## config.mk

```make
export PLATFORM = asap7
export DESIGN_NAME = r5fp_int_mul_add_seq
export DESIGN_NICKNAME = d
export VERILOG_FILES = /design/src/rtl/r5fp_int_pkg.sv /design/src/rtl/r5fp_mul_step.sv /design/src/rtl/r5fp_int_mul_add_seq.sv
export SDC_FILE = /design/constraint.sdc
export NUM_CORES = 1
export LEC_CHECK = 0
export BUFFER_PORTS_ARGS = -buffer_cell BUFx2_ASAP7_75t_R
export CORE_ASPECT_RATIO = 0.7
export CORE_MARGIN = 1
export CORE_UTILIZATION = 41
export CORNER = BC
export DETAILED_ROUTE_END_ITERATION = 8
export PLACE_DENSITY_LB_ADDON = 0.25
export SETUP_SLACK_MARGIN = 15.0
export SLEW_MARGIN = 10
export SYNTH_ARGS = -nofsm -noshare
export SYNTH_HDL_FRONTEND = slang
export SYNTH_HIERARCHICAL = 1
export SYNTH_MINIMUM_KEEP_SIZE = 0
export SYNTH_SLANG_ARGS = --single-unit
```

## constraint.sdc

```tcl
# times in ps, capacitances in fF
create_clock -name clk -period 440 [get_ports clk]
set_input_delay 0 -clock clk [delete_from_list [all_inputs] [get_ports clk]]
set_output_delay 0 -clock clk [all_outputs]
set_load 1 [all_outputs]
```

## src/rtl/r5fp_int_pkg.sv

```systemverilog
// rtl/r5fp_int_pkg.sv - shared types and helpers for the integer sequencers
package r5fp_int_pkg;

    // Sequencer state shared by the multiply-add and divide/sqrt units
    typedef enum logic [1:0] {
        IDLE = 2'd0,
        RUN  = 2'd1,
        FIN  = 2'd2
    } int_seq_state_t;

    // Iteration counter width: must hold 0..W-1 without wrapping
    function automatic int int_seq_cnt_w(input int w);
        return (w <= 2) ? 1 : $clog2(w);
    endfunction

endpackage

```

## src/rtl/r5fp_mul_step.sv

```systemverilog
// rtl/r5fp_mul_step.sv - one shift-add multiply iteration
module r5fp_mul_step #(
    parameter int W = 10
) (
    input  logic [2*W-1:0] acc,
    input  logic [2*W-1:0] mcand,
    input  logic [W-1:0]   mplier,
    output logic [2*W-1:0] acc_nxt,
    output logic [2*W-1:0] mcand_nxt,
    output logic [W-1:0]   mplier_nxt
);

    // Add the shifted multiplicand when the current multiplier LSB is set
    always_comb begin
        acc_nxt    = mplier[0] ? (acc + mcand) : acc;
        mcand_nxt  = mcand << 1;
        mplier_nxt = mplier >> 1;
    end

endmodule

```

## src/rtl/r5fp_int_mul_add_seq.sv

```systemverilog
// rtl/r5fp_int_mul_add_seq.sv - iterative unsigned P = A*B + C (or A*A + C)
module r5fp_int_mul_add_seq
    import r5fp_int_pkg::*;
#(
    parameter int W = 10
) (
    input  logic           clk,
    input  logic           reset,
    input  logic [W-1:0]   A_i,
    input  logic [W-1:0]   B_i,
    input  logic [W-1:0]   C_i,
    input  logic           is_sqr_i,
    input  logic           strobe_i,
    output logic [2*W-1:0] P_o,
    output logic           done_o,
    output logic           ready_o
);

    localparam int CW = int_seq_cnt_w(W);

    int_seq_state_t state, state_n;

    logic [2*W-1:0] acc, mcand;
    logic [W-1:0]   mplier;
    logic [CW-1:0]  cnt;

    logic [2*W-1:0] acc_nxt, mcand_nxt;
    logic [W-1:0]   mplier_nxt;

    logic load, step_en, finish, last_iter;

    assign last_iter = (cnt == CW'(W - 1));

    r5fp_mul_step #(.W(W)) u_step (
        .acc        (acc),
        .mcand      (mcand),
        .mplier     (mplier),
        .acc_nxt    (acc_nxt),
        .mcand_nxt  (mcand_nxt),
        .mplier_nxt (mplier_nxt)
    );

    // State register
    always_ff @(posedge clk) begin
        if (reset) state <= IDLE;
        else       state <= state_n;
    end

    // Next state: fixed W iterations in RUN, never terminate early
    always_comb begin
        state_n = state;
        case (state)
            IDLE:    if (strobe_i)  state_n = RUN;
            RUN:     if (last_iter) state_n = FIN;
            FIN:                    state_n = IDLE;
            default:                state_n = IDLE;
        endcase
    end

    // Handshake and datapath controls decoded from state
    always_comb begin
        ready_o = (state == IDLE);
        load    = (state == IDLE) && strobe_i;
        step_en = (state == RUN);
        finish  = (state == FIN);
    end

    // Operand capture at acceptance, then one shift-add per RUN cycle
    always_ff @(posedge clk) begin
        if (reset) begin
            acc    <= '0;
            mcand  <= '0;
            mplier <= '0;
            cnt    <= '0;
        end else if (load) begin
            mcand  <= {{W{1'b0}}, A_i};
            mplier <= is_sqr_i ? A_i : B_i;
            acc    <= {{W{1'b0}}, C_i};
            cnt    <= '0;
        end else if (step_en) begin
            acc    <= acc_nxt;
            mcand  <= mcand_nxt;
            mplier <= mplier_nxt;
            cnt    <= cnt + CW'(1);
        end
    end

    // Result register: P_o holds until the next operation's FIN
    always_ff @(posedge clk) begin
        if (reset) begin
            P_o    <= '0;
            done_o <= 1'b0;
        end else begin
            done_o <= finish;
            if (finish) P_o <= acc;
        end
    end

endmodule

```

==> impl_metrics.ini, run 1 <==
[timing]
hold_viol = 0
slew_violations = 0
finalSetupTns_ps = 0
setup_violations = 0
min_period_over_period_pct = 69.5
max_slew_margin_pct = 28.3
worst_pin_slew_ps = 229
skew_ps = 3.75
period_minus_slack_ps = 306
rsz0062_at_grt = false
fmax_mhz = 3270

[cells_and_area]
fin_nets = 750
drive_gt1_share_pct = 47.1
areaGrowthSynthToFinish_pct = 12.2
diodes = 0
final_cells = 802

[detailed_routing]
finalWirelength_um = 1720
wl_per_cell_um = 2.15
drtAntennaViolNets = 0
drc = 0
first_pass_iters = 4
via_per_inst = 7.52
wl_m3_um = 728
drt-initial-drc-count = 162
m2Wirelength_um = 790
m4WireLength_um = 152
num_vias = 6032

[setup_path]
crit_required_ps = 487
crit_type = reg -> reg
crit_fanout = 5
cp-end-kind = flop
r2r-start = acc[0]$_SDFFE_PP0P_
r2r_setup_slack_ps = 134
rr_endpoint = acc[18]$_SDFFE_PP0P_
worstPathArrival_ps = 353
worst-r2r-cell-count = 12
startpoint_type = flop

[clock_tree]
post-cts-setup-buffer-count = 0
clock-sinks = 77
clk_pin_slew_worst_paths_ps = 20
hold_buffers = 81
cts_resized = 0
clock_latency_ps = 50
clockRootBuffer = BUFx4
cts_max_level = 3
cts_tree = built
cts_buffers = 9
clockBufferDepth = 2

[die]
die_y_um = 13.4
start_util_pct = 42.3
io-pin-count = 56
die-area_um2 = 244
die_x_um = 18.3
core_area_um2 = 179
rows = 41

[power]
clkPwrFrac_pct = 31.9
p_leak_nw = 58.1
swShare_pct = 29.8
combPwrFrac_pct = 23.2
intPower_mw = 0.444
power.switching_mw = 0.188
seq_power_share_pct = 44.8
power_density_nw_per_um2 = 7430
peakVddDrop_uv = 3270

[place]
dp_hpwl_um = 1170
finalWeightedCongestion = 0.576
io_buffers = 55
dpl.cell_count = 705

[synth]
synth-seq-cells = 77
yosysUniqueCellTypes = 44
synth_ff_type = DFFHQNx1
async_reset_ff_share_pct = 0
synth-seq-area-share_pct = 29.6
synth_cells = 632
syn_area_per_cell_um2 = 0.120
netlist_area_um2 = 75.9
yosysWarningCount = 33

[global_routing]
grt_util_all_layers_pct = 8.59
grt_pass1_vias = 5545
grt.overflow.total = 0
grt_max_degree = 45
grt_pass1_wl_um = 2750

[worst_hold_path]
worstHoldPathType = in -> reg
min_from = C_i[1]
hold_path_end = acc[1]$_SDFFE_PP0P_
worstHoldPathCells = 5

[run_status]
outcome = complete, no violations

[run]
maxCapViolCount = 0
-- critical path: stages, from the launching register on --
cell and delay (ps):
DFFHQNx1 43, INVx1 16, AND2x2 21, FAx1 21, INVx1 9, AO221x1 30
AO21x1 20, AO21x1 25, NAND3x1 25, OAI22x1 12, OR5x1 33, OR3x1 20
OA211x2 25
-- synth_stat cells (all sizes together) (2+ instances only) --
cell type / number / area [µm²]
OA211: 44 / 5.13
BUF: 69 / 5.38
OR3: 52 / 4.56
AO222: 10 / 1.75
DFFHQN: 77 / 22.5
NOR2: 26 / 2.33
OR4: 5 / 0.510
NAND3: 3 / 0.481
OAI21: 4 / 0.467
AOI21: 11 / 1.28
AND2: 40 / 3.67
AO21: 28 / 2.46
MAJ: 16 / 2.10
AO221: 3 / 0.437
XOR2: 21 / 3.46
AOI221: 2 / 0.408
AND3: 15 / 1.31
AO32: 22 / 2.57
OAI22: 2 / 0.292
INV: 90 / 3.99
AND5: 2 / 0.233
OR5: 4 / 0.467
NAND2: 21 / 1.84
XNOR2: 20 / 3.21
OA21: 28 / 2.86
AND4: 8 / 0.816
OA22: 2 / 0.292
-- registers in the layout, indices dropped and copies added, names as in the netlist --
signal / flops
mplier: 10
mcand: 20
cnt: 4
acc: 20
P_o: 20
state: 2
done_o: 1
-- layer usage --
layer	global-route usage, %	part of all wire, %
M6	0	0
M3	14.8	42
M4	2.45	8.8
M2	22.6	46
M7	0	0
M5	2.28	3.1
-- cell usage in the layout (no fill, tap or decap), types with 16 or more instances in the layout --
| master | synthesis | layout |
|---|---|---|
| AO32x1 | 22 | 22 |
| NOR2x1 | 25 | 25 |
| OR3x1 | 51 | 51 |
| NAND2x1 | 21 | 21 |
| XNOR2x2 | 20 | 20 |
| AND2x2 | 37 | 37 |
| BUFx2 | 57 | 136 |
| OA21x2 | 28 | 28 |
| AO21x1 | 27 | 27 |
| MAJx2 | 16 | 16 |
| OA211x2 | 44 | 44 |
| DFFHQNx1 | 77 | 77 |
| INVx1 | 88 | 88 |
-- cell families after synthesis --
| family | synth area share, % |
|---|---|
| other cells | 0.0576 |
| compound gates | 24.7 |
| buf+inv | 12.4 |
| flops | 29.6 |
| xor+xnor | 8.78 |
| fa+ha+maj | 3.04 |
| simple gates | 21.5 |
-- metrics by stage --
step | cell area [µm²] | util (%) | setup slack (ps) | power [mW] | hold WS, ps
6_report | 85.2 | 47.5 | 134 | 0.632 | 3.50
5_1_grt | 85.2 | 47.5 | 127 | 0.649 | 1.56
4_1_cts | 85.2 | 47.5 | 137 | 0.633 | 1.62
3_5_place_dp | 77.3 | 43.1 | 133 | 0.422 | 33.0
3_3_place_gp | 77.3 | 43.1 | 138 | 0.421 | 33.0
2_1_floorplan | 75.9 | - | 150 | 0.414 | 19.0
-- power by group through the flow --
stage	clock, mW	combinational [mW]	sequential, mW
final	0.202	0.147	0.283
after global routing	0.212	0.153	0.284
after CTS	0.204	0.146	0.284
after detailed placement	0	0.128	0.294
after global placement	0	0.127	0.294
after floorplan	0	0.122	0.293
-- how the worst max path moves through the flow --
| stage | start | to | slack (ps) | cells after the start |
|---|---|---|---|---|
| 4_1_cts | acc[0]$_SDFFE_PP0P_ | acc[18]$_SDFFE_PP0P_ | 137 | 12 |
| 3_5_place_dp | acc[0]$_SDFFE_PP0P_ | acc[18]$_SDFFE_PP0P_ | 133 | 12 |
| 5_1_grt | acc[0]$_SDFFE_PP0P_ | acc[18]$_SDFFE_PP0P_ | 127 | 12 |
| 2_1_floorplan | acc[0]$_SDFFE_PP0P_ | acc[18]$_SDFFE_PP0P_ | 150 | 12 |
| 6_report | acc[0]$_SDFFE_PP0P_ | acc[18]$_SDFFE_PP0P_ | 134 | 12 |
| 3_3_place_gp | acc[0]$_SDFFE_PP0P_ | acc[18]$_SDFFE_PP0P_ | 138 | 12 |
-- cell type report --
cell class                      count  area (µm²)
Timing Repair Buffer              140        10.3
Tap cell                           82        2.39
Inverter                           90        3.99
Clock buffer                       11        1.47
Multi-Input combinational cell    395        44.0
Sequential cell                    77        22.5
Clock inverter                      5       0.481
Tie cell                            2      0.0875
Fill cell                         930        94.2
Note: power is estimated with default switching activity, not from simulation.
==> run 2: changes to the inputs <==
==> constraint.sdc (replaced) <==
# times in ps, capacitances in fF
create_clock -name clk -period 280 [get_ports clk]
set_input_delay 0 -clock clk [delete_from_list [all_inputs] [get_ports clk]]
set_output_delay 0 -clock clk [all_outputs]
set_load 1 [all_outputs]
==> run 2 against run 1 <==
  * Design area up 6.2%
  * Non-clock buffer count rose by 54
  * Die area unchanged
  * Clock skew about the same
  * Total power is 54% higher
  * Sequential cell count stayed put
  * Core utilization grew 2.9 points
  * Setup slack got worse by 130 ps
  * Maximum frequency rose by 11%
  * Largest power group unchanged
  * Highest routed layer is now M7
==> impl_metrics.ini, run 2 (same netlist as run 1, synthesis figures left out) <==
[run_status]
outcome = complete, no violations

[timing]
skew_ps = 3.76
setup_violations = 0
period_minus_slack_ps = 276
slew_violations = 0
timing.hold.ws_ps = 3.27
rsz0062_at_grt = true
hold_viol = 0
max_slew_margin_pct = 61.3
worst_pin_slew_ps = 124
fmax_mhz = 3620
min_period_over_period_pct = 98.7

[place]
finalWeightedCongestion = 0.564
dp_hpwl_um = 1250
dpl.cell_count = 745
io_buffers = 55

[detailed_routing]
finalWirelength_um = 1820
wl_per_cell_um = 2.12
drtAntennaViolNets = 0
first_pass_iters = 4
drt-initial-drc-count = 114
dr.max_layer_used = M7
m2Wirelength_um = 818
m4WireLength_um = 172
drc = 0
via_per_inst = 7.38
num_vias = 6308
wl_m3_um = 764

[global_routing]
grt_pass1_wl_um = 2840
grt_pass1_vias = 5735
grt.overflow.total = 0
grt_util_all_layers_pct = 8.94
grt_max_degree = 42

[die]
core_area_um2 = 179
start_util_pct = 42.3
io-pin-count = 56
rows = 41
die-area_um2 = 244
die_x_um = 18.3
die_y_um = 13.4

[setup_path]
cp.buffers_inverters = 3
crit_required_ps = 327
cp_top_family = compound AO/OA/AOI/OAI gates
slowest_stage = DFFHQNx1
worstPathCellList = INVx2, BUFx3, AO32x1, AO21x1, AO21x2, AOI221x1, BUFx3, XNOR2x2, NAND2x1, XNOR2x2, OR3x1, OA211x2
crit_type = reg -> reg
worstPathArrival_ps = 324
crit_fanout = 3
startpoint_type = flop
cp-end-kind = flop
slowest_delay_ps = 44

[clock_tree]
clockBufferDepth = 2
cts_max_level = 3
cts_tree = built
clockRootBuffer = BUFx4
clk_pin_slew_worst_paths_ps = 21
cts_buffers = 9
clock-sinks = 77
clock_latency_ps = 50

[power]
power_density_nw_per_um2 = 10800
peakVddDrop_uv = 4640
p_leak_nw = 64.0

[cells_and_area]
top_regs = P_o x20, acc x20, mcand x20
diodes = 0
final_common_cell = BUFx2
drive_gt1_share_pct = 53.9
fin_nets = 804
final_cell_mix = 127 x BUFx2, 77 x DFFHQNx1, 68 x INVx1, 65 x BUFx3, 51 x OR3x1
final_cells = 855
areaGrowthSynthToFinish_pct = 19.2

[worst_hold_path]
worstHoldPathType = in -> reg

[run]
maxCapViolCount = 0
-- run 2: routing by layer --
layer	vias to the layer above	track usage [%]
M3	386	15.4
M4	48	2.60
M1	2425	-
M7	-	0.142
M6	2	0
M2	3445	23.5
M5	2	2.38
-- run 2: final timing paths --
check	to	startpoint	cells after the start	slack [ps]
worst max register to register	acc[11]$_SDFFE_PP0P_	acc[0]$_SDFFE_PP0P_	12	4
worst min register to register	cnt[2]$_SDFFE_PP0P_	cnt[2]$_SDFFE_PP0P_	1	42
worst min-delay path	acc[2]$_SDFFE_PP0P_	C_i[2]	5	3
worst max-delay path	acc[11]$_SDFFE_PP0P_	acc[0]$_SDFFE_PP0P_	12	4
-- run 2: worst register-to-register path: cells and delay by family, from the launching register on --
family          cells  stage delay, ps
compound gates      5             110
buf+inv             3              42
flops               1              44
xor+xnor            2              52
simple gates        2              27
-- run 2: cell type report --
cell class              instances  area, µm²
repair buffers                194       15.2
clock inverters                 5      0.423
inverters                      90       4.29
tie cells                       2     0.0875
clock buffers                  10       1.15
fillers                       926       88.9
flip-flops and latches         77       22.5
multi-input cells             395       44.4
well taps                      82       2.39
-- run 2: where the power goes --
part | internal (mW) | switching, mW | leakage (nW) | total (mW)
clock | 0.112 | 0.159 | 1.22 | 0.271
sequential | 0.436 | 0.0107 | 12.6 | 0.447
combinational | 0.135 | 0.123 | 50.2 | 0.258
-- run 2: metrics by stage --
stage                     worst slack [ps]  instance area (µm²)  TNS [ps]  utilization, %  total power [mW]
after floorplan                       4.91                 76.4         0               -             0.653
after global placement               0.971                 81.3         0            45.3             0.680
after detailed placement             -1.41                 81.3     -1.41            45.3             0.682
after CTS                             5.83                 89.6         0            50.0             0.975
after global routing                 -1.11                 90.4     -2.76            50.4              1.00
final                                 3.71                 90.4         0            50.4             0.976
-- run 2: what timing repair did --
| item | CTS | global route |
|---|---|---|
| endpoints found under the setup margin | 8 | 13 |
| setup buffers | 17 | 6 |
| hold buffers | 72 | 0 |
| pin swaps | 24 | 21 |
| resized for setup | 2 | 4 |
| hold endpoints to repair | 31 | 0 |
==> run 3: changes to the inputs <==
--- a/config.mk
+++ b/config.mk
@@ -5,7 +5,7 @@
 export SDC_FILE = /design/constraint.sdc
 export NUM_CORES = 1
 export LEC_CHECK = 0
-export BUFFER_PORTS_ARGS = -buffer_cell BUFx2_ASAP7_75t_R
+export BUFFER_PORTS_ARGS = -buffer_cell BUFx4_ASAP7_75t_R
 export CORE_ASPECT_RATIO = 0.7
 export CORE_MARGIN = 1
 export CORE_UTILIZATION = 41
==> run 3 against run 2 <==
  * Setup slack gained 1.8 ps
  * Highest routed layer unchanged
  * Final cell count grew 1.8%
  * Die area is the same
  * Critical path type unchanged
  * Design area grew 3.7%
  * Worst hold slack gained 6.0 ps
  * First-iteration DRC count grew 17%
  * Routed wire length shrank 1.5%
  * Register-to-register slack gained 2 ps
==> impl_metrics.ini, run 3 (same netlist as run 1, synthesis figures left out) <==
[run_status]
outcome = complete, no violations

[cells_and_area]
top_regs = P_o x20, acc x20, mcand x20
areaGrowthSynthToFinish_pct = 23.6
final_common_cell = BUFx2
drive_gt1_share_pct = 55.1
fin_nets = 818
final_cell_mix = 98 x BUFx2, 77 x DFFHQNx1, 66 x INVx1, 64 x BUFx4, 55 x BUFx3
diodes = 0
design_area_um2 = 93.8
final_cells = 870
final_core_util_pct = 52.3

[die]
die-area_um2 = 244
io-pin-count = 56
die_y_um = 13.4
start_util_pct = 42.3
die_x_um = 18.3
core_area_um2 = 179
rows = 41

[place]
io_buffers = 55
pre_cts_slack_ps = -2.28
dpl.cell_count = 744
dp_hpwl_um = 1240
finalWeightedCongestion = 0.551
placed_area_um2 = 82.8

[timing]
max_slew_margin_pct = 61.8
fin_ws_ps = 5.51
skew_ps = 3.97
worst_pin_slew_ps = 122
period_minus_slack_ps = 274
rsz0062_at_grt = true
slew_violations = 0
min_period_over_period_pct = 98.0
hold_viol = 0
setup_violations = 0
fmax_mhz = 3640

[power]
p_leak_nw = 67.1
clkPwrFrac_pct = 33.2
power_mw = 1.07
power_density_nw_per_um2 = 11400
power.switching_mw = 0.303
seq_power_share_pct = 41.7
combPwrFrac_pct = 25.0
peakVddDrop_uv = 4610
swShare_pct = 28.3
intPower_mw = 0.766

[setup_path]
r2r-start = mcand[0]$_SDFFE_PP0P_
crit_type = reg -> reg
worst-r2r-cell-count = 12
crit_required_ps = 326
startpoint = mcand[0]$_SDFFE_PP0P_
slowest_delay_ps = 44
startpoint_type = flop
crit_path_frequent_cell = BUFx3
rr_endpoint = acc[19]$_SDFFE_PP0P_
endpoint = acc[19]$_SDFFE_PP0P_
cp-end-kind = flop
worstPathArrival_ps = 321
crit_fanout = 4
slowest_stage = DFFHQNx1
r2r_setup_slack_ps = 6
worstPathCellList = INVx2, BUFx3, AO32x1, AO21x1, AO21x2, AOI221x1, OR3x2, BUFx3, NOR2x1, OR5x1, OR3x1, OA211x2

[clock_tree]
cts_tree = built
clockRootBuffer = BUFx4
clockBufferDepth = 2
clock-sinks = 77
clock_latency_ps = 50
clk_pin_slew_worst_paths_ps = 20
cts_max_level = 3
cts_buffers = 9

[worst_hold_path]
worstHoldPathType = in -> reg

[detailed_routing]
drt-initial-drc-count = 133
wl_m3_um = 735
drtAntennaViolNets = 0
wl_per_cell_um = 2.06
drc = 0
m2Wirelength_um = 808
finalWirelength_um = 1790
via_per_inst = 7.41
num_vias = 6450
m4WireLength_um = 182
first_pass_iters = 4

[global_routing]
grt_max_degree = 42
grt_pass1_wl_um = 2850
grt.overflow.total = 0
grt_pass1_vias = 5834
grt_util_all_layers_pct = 8.90

[run]
maxCapViolCount = 0
==> run 3: per-layer routing <==
metal / up-vias / track usage (%) / part of all wire (%)
M1: 2455 / - / -
M2: 3509 / 23.5 / 45
M3: 425 / 15.2 / 41
M4: 57 / 2.44 / 10
M5: 2 / 2.45 / 3.3
M6: 2 / 0 / 0
M7: - / 0.142 / 0.11
==> run 3: timing repair <==
| action | in CTS | in global routing |
|---|---|---|
| setup buffers | 8 | 5 |
| endpoints found under the setup margin | 8 | 13 |
| resized for setup | 2 | 5 |
| hold buffers | 97 | 0 |
| hold endpoints to repair | 31 | 0 |
| pin swaps | 15 | 11 |
==> run 3: critical path: cells and delay by family (launching register included) <==
family                 cells  cell delay (ps)
flip-flops                 1               44
AND/OR/NAND/NOR            4               81
buffers and inverters      3               37
AO/OA/AOI/OAI              5              107
==> run 3: worst min-delay path by stage <==
| stage | slack, ps | cells past startpoint | endpoint | startpoint |
|---|---|---|---|---|
| 2_1_floorplan | 19 | 2 | mplier[0]$_SDFFE_PP0P_ | reset |
| 3_3_place_gp | 38 | 3 | acc[1]$_SDFFE_PP0P_ | C_i[1] |
| 3_5_place_dp | 39 | 3 | acc[5]$_SDFFE_PP0P_ | C_i[5] |
| 4_1_cts | 7 | 5 | acc[8]$_SDFFE_PP0P_ | C_i[8] |
| 5_1_grt | 6 | 5 | acc[8]$_SDFFE_PP0P_ | C_i[8] |
| 6_report | 9 | 5 | acc[9]$_SDFFE_PP0P_ | C_i[9] |
==> run 3: layout make-up <==
type	count	area [µm²]
inverter	90	4.32
clock buffer	12	1.87
fill	923	85.5
tie	2	0.0875
sequential	77	22.5
clock inverter	4	0.598
multi-input combinational	395	44.5
timing repair buffer	208	17.6
tap	82	2.39
==> run 3: power by group through the flow <==
stage	sequential, mW	clock (mW)	combinational [mW]
6_report	0.446	0.355	0.268
3_5_place_dp	0.462	0	0.226
2_1_floorplan	0.461	0	0.192
4_1_cts	0.446	0.359	0.263
3_3_place_gp	0.462	0	0.224
5_1_grt	0.447	0.372	0.278
==> run 3: per-stage QoR <==
stage | hold slack (ps) | setup TNS [ps]
after global routing | 6.15 | -1.37
after detailed placement | 38.8 | -2.28
after floorplan | 19.0 | 0
final | 9.28 | 0
after CTS | 6.73 | 0
after global placement | 38.5 | 0
